==> src/rtl/mii_tx.sv <==
// MII nibble transmitter: wraps a byte stream with preamble/SFD, optional zero pad,
// CRC-32 FCS and an inter-frame gap; aborts with tx_er when the source underruns.
module mii_tx #(
    parameter int IFG_NIBBLES = 24,
    parameter bit PAD_ENABLE  = 1'b1
) (
    input  logic       clk,
    input  logic       rst_n,
    input  logic [7:0] tx_data,
    input  logic       tx_valid,
    input  logic       tx_last,
    output logic       tx_ready,
    output logic       mii_tx_en,
    output logic [3:0] mii_txd,
    output logic       mii_tx_er,
    output logic       frame_done,
    output logic       underrun
);
    typedef enum logic [2:0] {
        S_IDLE, S_PREAMBLE, S_SFD, S_DATA, S_PAD, S_FCS, S_ABORT, S_IFG
    } state_t;

    localparam logic [31:0] CRC_POLY = 32'hEDB88320;
    localparam logic [10:0] MIN_BYTES = 11'd60;

    state_t      state_q, state_d;
    logic        hi_q, hi_d;
    logic [7:0]  byte_q, byte_d;
    logic        last_q, last_d;
    logic [10:0] bcnt_q, bcnt_d;
    logic [15:0] ncnt_q, ncnt_d;
    logic [31:0] crc_q, crc_d;
    logic        tx_en_q, tx_en_d;
    logic [3:0]  txd_q, txd_d;
    logic        tx_er_q, tx_er_d;
    logic        done_q, done_d;
    logic        und_q, und_d;

    function automatic logic [31:0] crc_nibble(input logic [31:0] c, input logic [3:0] n);
        logic [31:0] r;
        r = c;
        for (int i = 0; i < 4; i++) begin
            if (r[0] ^ n[i]) r = (r >> 1) ^ CRC_POLY;
            else             r = r >> 1;
        end
        return r;
    endfunction

    function automatic logic [10:0] sat_inc(input logic [10:0] v);
        return (v == 11'h7FF) ? v : v + 11'd1;
    endfunction

    // state_q describes the nibble currently on the wire; outputs are registered
    // from the next state so they line up with it.
    assign tx_ready = (state_q == S_IDLE) || (state_q == S_DATA && hi_q && !last_q);

    always_comb begin
        state_d = state_q;
        hi_d    = hi_q;
        byte_d  = byte_q;
        last_d  = last_q;
        bcnt_d  = bcnt_q;
        ncnt_d  = ncnt_q;
        crc_d   = crc_q;
        done_d  = 1'b0;
        und_d   = 1'b0;
        tx_en_d = 1'b0;
        txd_d   = 4'h0;
        tx_er_d = 1'b0;

        case (state_q)
            S_IDLE: begin
                if (tx_valid) begin
                    state_d = S_PREAMBLE;
                    byte_d  = tx_data;
                    last_d  = tx_last;
                    bcnt_d  = 11'd1;
                    ncnt_d  = 16'd0;
                    crc_d   = 32'hFFFFFFFF;
                end
            end
            S_PREAMBLE: begin
                if (ncnt_q == 16'd14) state_d = S_SFD;
                else                  ncnt_d  = ncnt_q + 16'd1;
            end
            S_SFD: begin
                state_d = S_DATA;
                hi_d    = 1'b0;
            end
            S_DATA, S_PAD: begin
                if (!hi_q) begin
                    hi_d = 1'b1;
                end else if (!last_q) begin
                    if (tx_valid) begin
                        byte_d = tx_data;
                        last_d = tx_last;
                        bcnt_d = sat_inc(bcnt_q);
                        hi_d   = 1'b0;
                    end else begin
                        state_d = S_ABORT;
                        und_d   = 1'b1;
                    end
                end else if (PAD_ENABLE && bcnt_q < MIN_BYTES) begin
                    state_d = S_PAD;
                    byte_d  = 8'h00;
                    bcnt_d  = sat_inc(bcnt_q);
                    hi_d    = 1'b0;
                end else begin
                    state_d = S_FCS;
                    ncnt_d  = 16'd0;
                end
            end
            S_FCS: begin
                if (ncnt_q == 16'd7) begin
                    state_d = S_IFG;
                    ncnt_d  = 16'd0;
                    done_d  = 1'b1;
                end else begin
                    ncnt_d = ncnt_q + 16'd1;
                end
            end
            S_ABORT: begin
                state_d = S_IFG;
                ncnt_d  = 16'd0;
            end
            S_IFG: begin
                if (int'(ncnt_q) + 1 >= IFG_NIBBLES) state_d = S_IDLE;
                else                                 ncnt_d  = ncnt_q + 16'd1;
            end
            default: state_d = S_IDLE;
        endcase

        case (state_d)
            S_PREAMBLE: begin tx_en_d = 1'b1; txd_d = 4'h5; end
            S_SFD:      begin tx_en_d = 1'b1; txd_d = 4'hD; end
            S_DATA, S_PAD: begin
                tx_en_d = 1'b1;
                txd_d   = hi_d ? byte_d[7:4] : byte_d[3:0];
            end
            S_FCS: begin
                tx_en_d = 1'b1;
                txd_d   = ~crc_q[{ncnt_d[2:0], 2'b00} +: 4];
            end
            S_ABORT: begin tx_en_d = 1'b1; tx_er_d = 1'b1; end
            default: ;
        endcase

        // CRC tracks exactly the nibbles that go out as data or pad
        if (state_d == S_DATA || state_d == S_PAD) crc_d = crc_nibble(crc_q, txd_d);
    end

    always_ff @(posedge clk or negedge rst_n) begin
        if (!rst_n) begin
            state_q <= S_IDLE;
            hi_q    <= 1'b0;
            byte_q  <= 8'h00;
            last_q  <= 1'b0;
            bcnt_q  <= 11'd0;
            ncnt_q  <= 16'd0;
            crc_q   <= 32'h0;
            tx_en_q <= 1'b0;
            txd_q   <= 4'h0;
            tx_er_q <= 1'b0;
            done_q  <= 1'b0;
            und_q   <= 1'b0;
        end else begin
            state_q <= state_d;
            hi_q    <= hi_d;
            byte_q  <= byte_d;
            last_q  <= last_d;
            bcnt_q  <= bcnt_d;
            ncnt_q  <= ncnt_d;
            crc_q   <= crc_d;
            tx_en_q <= tx_en_d;
            txd_q   <= txd_d;
            tx_er_q <= tx_er_d;
            done_q  <= done_d;
            und_q   <= und_d;
        end
    end

    assign mii_tx_en  = tx_en_q;
    assign mii_txd    = txd_q;
    assign mii_tx_er  = tx_er_q;
    assign frame_done = done_q;
    assign underrun   = und_q;
endmodule

==> config.mk <==
export PLATFORM = ihp-sg13g2
export DESIGN_NAME = mii_tx
export DESIGN_NICKNAME = d
export VERILOG_FILES = /design/src/rtl/mii_tx.sv
export SDC_FILE = /design/constraint.sdc
export NUM_CORES = 1
export LEC_CHECK = 0
export ABC_AREA = 1
export BUFFER_PORTS_ARGS = -buffer_cell sg13g2_buf_4
export CAP_MARGIN = 20
export CELL_PAD_IN_SITES_DETAIL_PLACEMENT = 0
export CELL_PAD_IN_SITES_GLOBAL_PLACEMENT = 1
export CORE_MARGIN = 20
export CORE_UTILIZATION = 52
export CTS_CLUSTER_SIZE = 8
export DETAILED_ROUTE_END_ITERATION = 10
export HOLD_SLACK_MARGIN = 0.15
export PLACE_DENSITY_LB_ADDON = 0.05
export SETUP_SLACK_MARGIN = 0.4
export SYNTH_ARGS = -nofsm -noshare
export SYNTH_HDL_FRONTEND = slang
export SYNTH_SLANG_ARGS = --single-unit
==> constraint.sdc <==
create_clock -name clk -period 4.8 [get_ports clk]
set_clock_uncertainty 0.1 [all_clocks]
set_input_delay 0 -clock clk [delete_from_list [all_inputs] [get_ports clk]]
set_output_delay 0 -clock clk [all_outputs]
set_load 0.01 [all_outputs]
; ---- After elaboration in Yosys (flattened, before gate mapping)
; Cells that the tools add are included.
[word_totals]
reg_bits = 80
latch_bits = 0
ramBits = 0
romBits = 0
in_bits = 12
out_inout_bits = 9
wordCells = 127
n_memories = 0
[op_classes]
n_addsub = 3
multipliers = 0
div_mod_pow = 0
magnitude_cmp = 2
n_eq_ne = 24
shifts = 1
n_mux = 58
bitwise = 9
n_reduce_logical = 17
[ops]
columns = op, count
row1 = $mux 32, 10
row2 = $mux 16, 7
row3 = $pmux 16 s6, 1
row4 = $mux 11, 6
row5 = $not 13->14, 4
row6 = $mux 8, 4
row7 = $shiftx 32x6->4, 1
row8 = $pmux 11 s2, 1
row9 = $eq 3x3->1 const B, 7
row10 = $mux 3, 7
row11 = $pmux 3 s7, 1
row12 = $add 16x1->17 const B, 1
row13 = $ge 17x5->1 const B, 1
row14 = $add 16x1->16 const B, 1
row15 = $eq 16x3->1 const B, 1
row16 = $eq 16x4->1 const B, 1
row17 = $mux 1, 16
row18 = $pmux 4 s4, 1
row19 = $pmux 8 s2, 1
row20 = $eq 3x2->1 const B, 4
row21 = $ne 2x2->1 const B, 6
row22 = $add 11x1->11 const B, 1
row23 = $eq 11x11->1 const B, 1
row24 = $lt 11x6->1 const B, 1
row25 = other kinds (18), 29

; ---- Longest topological paths before layout
; Gate-level depths: netlist (run 1).
[depth]
ltp_word = 20
ltp_mapped = 28
depth_no_buf = 26

; ---- Least setup slack after synthesis (run 1)
; No wires, ideal clock.
[synth_timing]
path_type = register to register
startpoint = register ncnt_q[0]
endpoint = register crc_q[17]
setup_time_ns = 0.129
arrival_time_ns = 2.040
required_ns = 4.571
slack_ns = 2.531
stages_incl_launch_ff = 23
n_path_buf = 3
synth_period_minus_slack_ns = 2.269
path_cell_list = dfrbpq_1 buf_8 nand2_2 nor2_2 nand3_1 nand2_2 nand3_1 nor2_2 nor2_2 nand2_2 nand2_2 buf_8 nand2_1 nand3_1 nand3_1 nand3_1 nand2_2 nand2_2 nand2_2 buf_8 xnor2_1 xnor2_1 a22oi_1
[synth_via]
word_cells_on_any_way = 41
cone_classes = add/sub (2) / order compare (1) / eq/ne (7) / shift (1) / mux (21) / bitwise (4) / reduce/logical (5)
[synth_lines]
columns = item, line
row1 = start: declaration, 31  ; logic [15:0] ncnt_q, ncnt_d;
row2 = start signal: assignment, 172  ; ncnt_q <= ncnt_d;
row3 = $add 16x1->17 / $mux 16 (equally long branches), "127, 103"
row4 = $ge 17x5->1 / $mux 16 (equally long branches), "127, 93"
row5 = $mux 16 (on tied branches), "127, 91"
row6 = $pmux 16 s6 *, 71  ; case (state_q)
row7 = via ncnt_d[0], 31
row8 = $shiftx 32x6->4 *, 142  ; txd_d = ~crc_q[{ncnt_d[2:0], 2'b00} +: 4];
row9 = $not 4->4 *, 142
row10 = $pmux 4 s4 *, 133  ; case (state_d)
row11 = via txd_d[1], 34  ; logic [3:0] txd_q, txd_d;
row12 = $xor 1x1->1 *, 43  ; if (r[0] ^ n[i]) r = (r >> 1) ^ CRC_POLY;
row13 = $mux 32 *, 43
row14 = $mux 32 *, 149  ; if (state_d == S_DATA || state_d == S_PAD) crc_d = crc_nibble(crc_q, txd_d);
row15 = $mux 32 *, 43
row16 = $mux 32 *, 149
row17 = $mux 32 *, 43
row18 = $mux 32 *, 149
row19 = end signal: assignment, 173  ; crc_q <= crc_d;
row20 = end: declaration, 32  ; logic [31:0] crc_q, crc_d;
; Mark *: on every way through the listed nets, which the timed path passes. The rest lies on a longest branch. The select of a mux whose other input is x is not followed.
; A chain may end at the register's enable or synchronous reset.

; ---- Worst setup path after layout (run 1)
[layout_timing]
startpoint = register ncnt_q[0]
endpoint = register crc_q[21]
[layout_via]
word_cells_on_any_way = 43
cone_classes = add/sub (2) / order compare (1) / eq/ne (7) / shift (1) / mux (21) / bitwise (6) / reduce/logical (5)
[layout_lines]
columns = item, line
row1 = $add 16x1->17 / $mux 16 (equally long branches), "127, 103"
row2 = $ge 17x5->1 / $mux 16 (equally long branches), "127, 93"
row3 = $mux 16 (tied with other cells), 127  ; if (int'(ncnt_q) + 1 >= IFG_NIBBLES) state_d = S_IDLE;
row4 = $pmux 16 s6 / $pmux 3 s7 (equally long branches), 71
row5 = $shiftx 32x6->4 (tied with other cells), 142
row6 = $not 4->4 / $reduce_or 2->1 (equally long branches), n/a
row7 = $pmux 4 s4 *, 133
row8 = via txd_d[1], 34
row9 = $xor 1x1->1 *, 43
row10 = $mux 32 *, 43
row11 = $mux 32 *, 149
row12 = $mux 32 *, 43
row13 = $mux 32 *, 149
row14 = $not 13->14 (no line), n/a
row15 = $mux 32 *, 43
row16 = $mux 32 *, 149
; Marked as above.

==> impl_metrics.ini, run 1 <==
[timing]
hold_viol = 0
rsz0062_at_grt = false
setup_viol = 0
timing.fmax_mhz = 351
slew_viol_final = 0
fin_setup_tns_ns = 0
drv_fanout = 1
worst_slew_pin_slew_ns = 0.410
fin_crit_sh_pct = 59.4
relSlewSlack_pct = 83.6
fin_crit_ns = 2.85

[worst_setup_path]
worstSetupStartpointType = flip-flop
crit_type = reg2reg
critPathMaxFanout = 8
critical_path_arrival_ns = 2.95
worstPathRequired_ns = 4.90
worstSetupEndpointType = flip-flop

[clock_tree]
cts_tree = done
cts_inserted_buffers = 17
cts_setup_buffers = 0
cts_buffer_depth = 2
insertion_delay_ns = 0.33
clock-root-buffer = buf_4
clock_sinks = 79
htree_num_levels = 4
clkSlewWorstSetupHoldPaths_ns = 0.03

[yosys]
syn_area_um2 = 8550
synth_simple_gate_area_share_pct = 27.8
synth-seq-cells = 79
synth_cells = 616
yosys_warnings = 1
yosys.area_share.xor_xnor_pct = 6.96
synth_comb_area_leader = simple AND/OR/NAND/NOR gates
synth-compound-area-share_pct = 10.5
synthMuxAreaShare_pct = 0.636
synth_seq_area_share_pct = 45.2
avgSynthCellArea_um2 = 13.9
synth_cell_types = 26
yosys-top-cells-area = dfrbpq_1 (45%), nand2_1 (9.2%), nand3_1 (7.8%)
synth_top_cell_by_area = dfrbpq_1
yosys.area.top_type_share_pct = 45.2
synth_fp_nets = 628

[detailed_routing]
drtAntennaViolNets = 0
drt_iter0_drc = 173
metal2_length_um = 8750
drt-wirelength-per-cell_um = 22.0
route.detailed.drc = 0
viasPerCell = 5.95
vias = 4097
finalWirelength_um = 15200
dr.pass1.iters = 4
wl_metal3_um = 6110
wl_metal4_um = 299

[grt]
grt_pass1_wl_um = 25500
antenna_found_initial = 0
grt_max_degree = 17
grt_use_total_pct = 7.65
grt_pass1_vias = 4179
grt-ovfl-total = 0

[placement]
io_buffers = 20
hpwl_um = 11600
routabilityCongestion = 0.459

[floorplan]
tap_cells = 0
ioPinCount = 21
initial_core_util_pct = 53.7
die_w_um = 168
core.rowCount = 33
coreArea_um2 = 15900
die_y_um = 168
die_area_um2 = 28300

[finish]
fin_nets = 702
multi_input_area_um2 = 3930
fillCellCount = 865
seqCellArea_um2 = 3870
mostFrequentLayoutCells = nand2_1 (108), inv_1 (91), dfrbpq_1 (79)
syn_to_final_growth_pct = 12.4
layout_commonest_cell = nand2_1
drive_gt1_share_pct = 10.4
diodes = 0

[worst_hold_path]
min_path_type = reg2reg

[status]
status = finished with violations
violations = fanout limit

[flow_run]
cap_viol_max_count = 0
-- flip-flops by register name (all words and copies together) (netlist names) --
signal      count
bcnt_q         11
byte_q          8
crc_q          32
frame_done      1
hi_q            1
last_q          1
mii_tx_en       1
mii_tx_er       1
mii_txd         4
ncnt_q         16
state_q         3
-- area by class of cell --
type | count | area share (%)
multi-input combinational | 421 | 40.8
sequential | 79 | 40.2
timing repair buffer | 74 | 9.17
inverter | 97 | 5.62
clock buffer | 17 | 4.08
clock inverter | 1 | 0.0566
-- worst paths after layout --
| path | startpoint | to | slack, ns | depth (start not counted) |
|---|---|---|---|---|
| min in group asynchronous | rst_n | ncnt_q[8] | 0.30 | 3 |
| max in group asynchronous | rst_n | hi_q | 3.61 | 6 |
| worst max-delay path | ncnt_q[0] | crc_q[21] | 1.95 | 20 |
| worst min-delay path | bcnt_q[3] | bcnt_q[3] | 0.19 | 2 |
| worst max register to register | ncnt_q[0] | crc_q[21] | 1.95 | 20 |
| worst min register to register | bcnt_q[3] | bcnt_q[3] | 0.19 | 2 |
-- cells in the mapped netlist (all sizes together) --
master / number
a21oi: 22
a22oi: 29
and2: 2
buf: 19
dfrbpq: 79
inv: 97
mux2: 3
nand2: 129
nand2b: 3
nand3: 74
nand4: 5
nor2: 48
nor2b: 9
nor3: 11
nor4: 3
o21ai: 42
xnor2: 40
xor2: 1
-- through the flow --
step                instance area [um2]  std cells  utilization, %  setup slack, ns  hold WS, ns
detailed placement                 8860        649            55.6             1.96       0.0878
CTS                                9620        689            60.4             1.94        0.193
floorplan                          8550        616               -             2.53     -0.00299
global route                       9620        689            60.4             1.64        0.205
finish                             9620        689            60.4             1.95        0.192
global placement                   8860        649            55.6             2.02       0.0862
-- worst max-delay path, cell delays in order, from the launching register on --
cell and delay [ns]:
dfrbpq_1 0.25, nand2_2 0.10, nor2_2 0.10, nand3_1 0.18
nand2_2 0.08, nand3_1 0.11, nor2_2 0.10, nor2_2 0.06
nand2_2 0.05, buf_1 0.16, buf_1 0.19, nand3_1 0.12
nand3_1 0.06, nand3_1 0.09, nand3_1 0.08, nand2_2 0.08
nand2_2 0.04, nand2_2 0.16, xnor2_1 0.35, xnor2_1 0.17
a22oi_1 0.08
-- cells by family (layout without fill, tap and decap cells) --
group	Yosys count	after routing
XOR/XNOR	41	41
multiplexers	3	3
flip-flops	79	79
buffers and inverters	116	189
AND/OR/NAND/NOR	284	284
AO/OA/AOI/OAI	93	93
-- what timing repair did --
action | 4_1_cts | 5_1_grt
endpoints found under the hold margin | 36 | 0
hold buffers | 22 | 0
gates resized for setup | 0 | 0
-- layer usage --
metal | GRT usage, % | part of all wire, % | vias to the layer above
Metal1 | - | - | 2209
Metal2 | 20.7 | 58 | 1833
Metal3 | 11.0 | 40 | 55
Metal4 | 0.113 | 2.0 | 0
Metal5 | 0 | 0 | -
Power of run 1 is left out: the tool's default activity adds up to more than one toggle a clock period on the data nets, which glitch-free logic cannot reach.
==> run 2: changes to the inputs <==
- CORE_UTILIZATION: 52 -> 44
- clock period: 4.8 -> 2.4 ns (I/O delays scaled with it)
==> impl_metrics.ini, run 2 (synthesized netlist as in run 1, its figures left out) <==
[worst_setup_path]
cpMaxStageDelayCell = dfrbpq_2
worstPathRequired_ns = 2.48
worstSetupEndpointType = flip-flop
worstSetupStartpointType = flip-flop
cpPeakStageDelay_ns = 0.19
crit_top_cell = buf_1
crit_type = reg2reg
critPathMaxFanout = 3
critical_path_arrival_ns = 2.57
ff2ff_path_depth = 31

[clock_tree]
cts_tree = done
clock_sinks = 79
clock-root-buffer = buf_8
htree_num_levels = 4
cts_inserted_buffers = 17
insertion_delay_ns = 0.30
cts_buffer_depth = 2
clkSlewWorstSetupHoldPaths_ns = 0.03

[finish]
top_register = crc_q
layout_commonest_cell = buf_1
mostFrequentLayoutCells = buf_1 (101), inv_1 (87), dfrbpq_1 (76)
fin_nets = 836
drive_gt1_share_pct = 23.3
largest_reg_flops = 32
reg.largest.list = crc_q (32), ncnt_q (16), bcnt_q (11)
final_cells = 823
syn_to_final_growth_pct = 36.5
fillCellCount = 1004
utilization_pct = 61.6
diodes = 0

[floorplan]
initial_core_util_pct = 45.2
die_y_um = 179
die_w_um = 179
die_area_um2 = 32200
ioPinCount = 21
core.rowCount = 36
coreArea_um2 = 18900
tap_cells = 0

[detailed_routing]
route.detailed.drc = 0
drt_iter0_drc = 248
dr.pass1.iters = 4
viasPerCell = 5.76
drt-wirelength-per-cell_um = 22.1
finalWirelength_um = 18200
vias = 4738
drtAntennaViolNets = 0

[timing]
hold_viol = 0
fin_crit_ns = 2.49
relSlewSlack_pct = 89.7
drv_fanout = 1
slew_viol_final = 0
setup_viol = 3
worst_slew_pin_slew_ns = 0.257
fin_crit_sh_pct = 104
rsz0062_at_grt = true
timing.fmax_mhz = 401
final.setup.worst_slack_ns = -0.0929

[worst_hold_path]
min_path_type = in2async

[grt]
antenna_found_initial = 0
grt_use_total_pct = 7.90
grt_max_degree = 17
grt-ovfl-total = 0
grt_pass1_vias = 4833
grt_pass1_wl_um = 29300

[flow_run]
cap_viol_max_count = 0

[status]
status = finished with violations
violations = fanout limit, setup timing

[placement]
hpwl_um = 12700
routabilityCongestion = 0.459
dp.cells = 704
io_buffers = 20
[run 2: cell count changes in the layout (fill, tap and decap cells not counted), moves of 4 or more]
cell	change
buf_1	+69
nand2_1	-36
nand2_2	+36
buf_2	+32
buf_16	+16
nor2_1	-12
nor2_2	+12
dlygate4sd3_1	+8
buf_4	+6
inv_1	-4
[run 2: metrics by stage]
step	setup TNS, ns	hold slack (ns)	setup WS, ns	cell area (um2)
after floorplan	0	-0.00299	0.142	8570
after global placement	-0.0205	0.0752	-0.0205	9390
after detailed placement	-0.0847	0.0785	-0.0278	9390
after CTS	0	0.181	0.145	11300
after global routing	-4.64	0.167	-0.234	11700
final	-0.101	0.189	-0.0929	11700
[run 2: final cells by class]
type                       count  area (um2)  share of cell area, %
clock buffer                  17         749                   6.42
clock inverter                 1        5.44                 0.0466
inverter                      97         562                   4.82
multi-input combinational    421        4150                   35.6
sequential                    79        3880                   33.2
timing repair buffer         208        2330                   20.0
[run 2: what timing repair did]
item,in CTS,in global routing
endpoints found under the setup margin,34,43
endpoints found under the hold margin,30,0
pin swaps,24,35
setup buffers,57,14
resized for setup,56,60
hold buffers,30,0
[run 2: path summary, 6_finish.rpt]
check | startpoint | end | slack (ns)
min | rst_n | crc_q[18] | 0.19
max | ncnt_q[1] | ncnt_q[4] | -0.09
min in group clk | ncnt_q[14] | ncnt_q[14] | 0.19
min reg2reg | ncnt_q[14] | ncnt_q[14] | 0.19
max reg2reg | ncnt_q[1] | ncnt_q[4] | -0.09
max in group asynchronous | rst_n | last_q | 1.33
[run 2: routing by layer]
layer	wire, um	GRT usage [%]	share of wire, %
Metal2	10300	21.1	57
Metal4	870	0.156	4.8
Metal5	0	0	0
Metal3	6990	11.4	38
[run 2: critical path, delay by kind of cell, from the launching register on]
family	cells	cell delay [ns]
buffers and inverters	26	1.76
DFF	1	0.19
and+or+nand+nor	4	0.25
AOI/OAI and AO/OA	1	0.06
Power of run 2 is left out for the same reason.
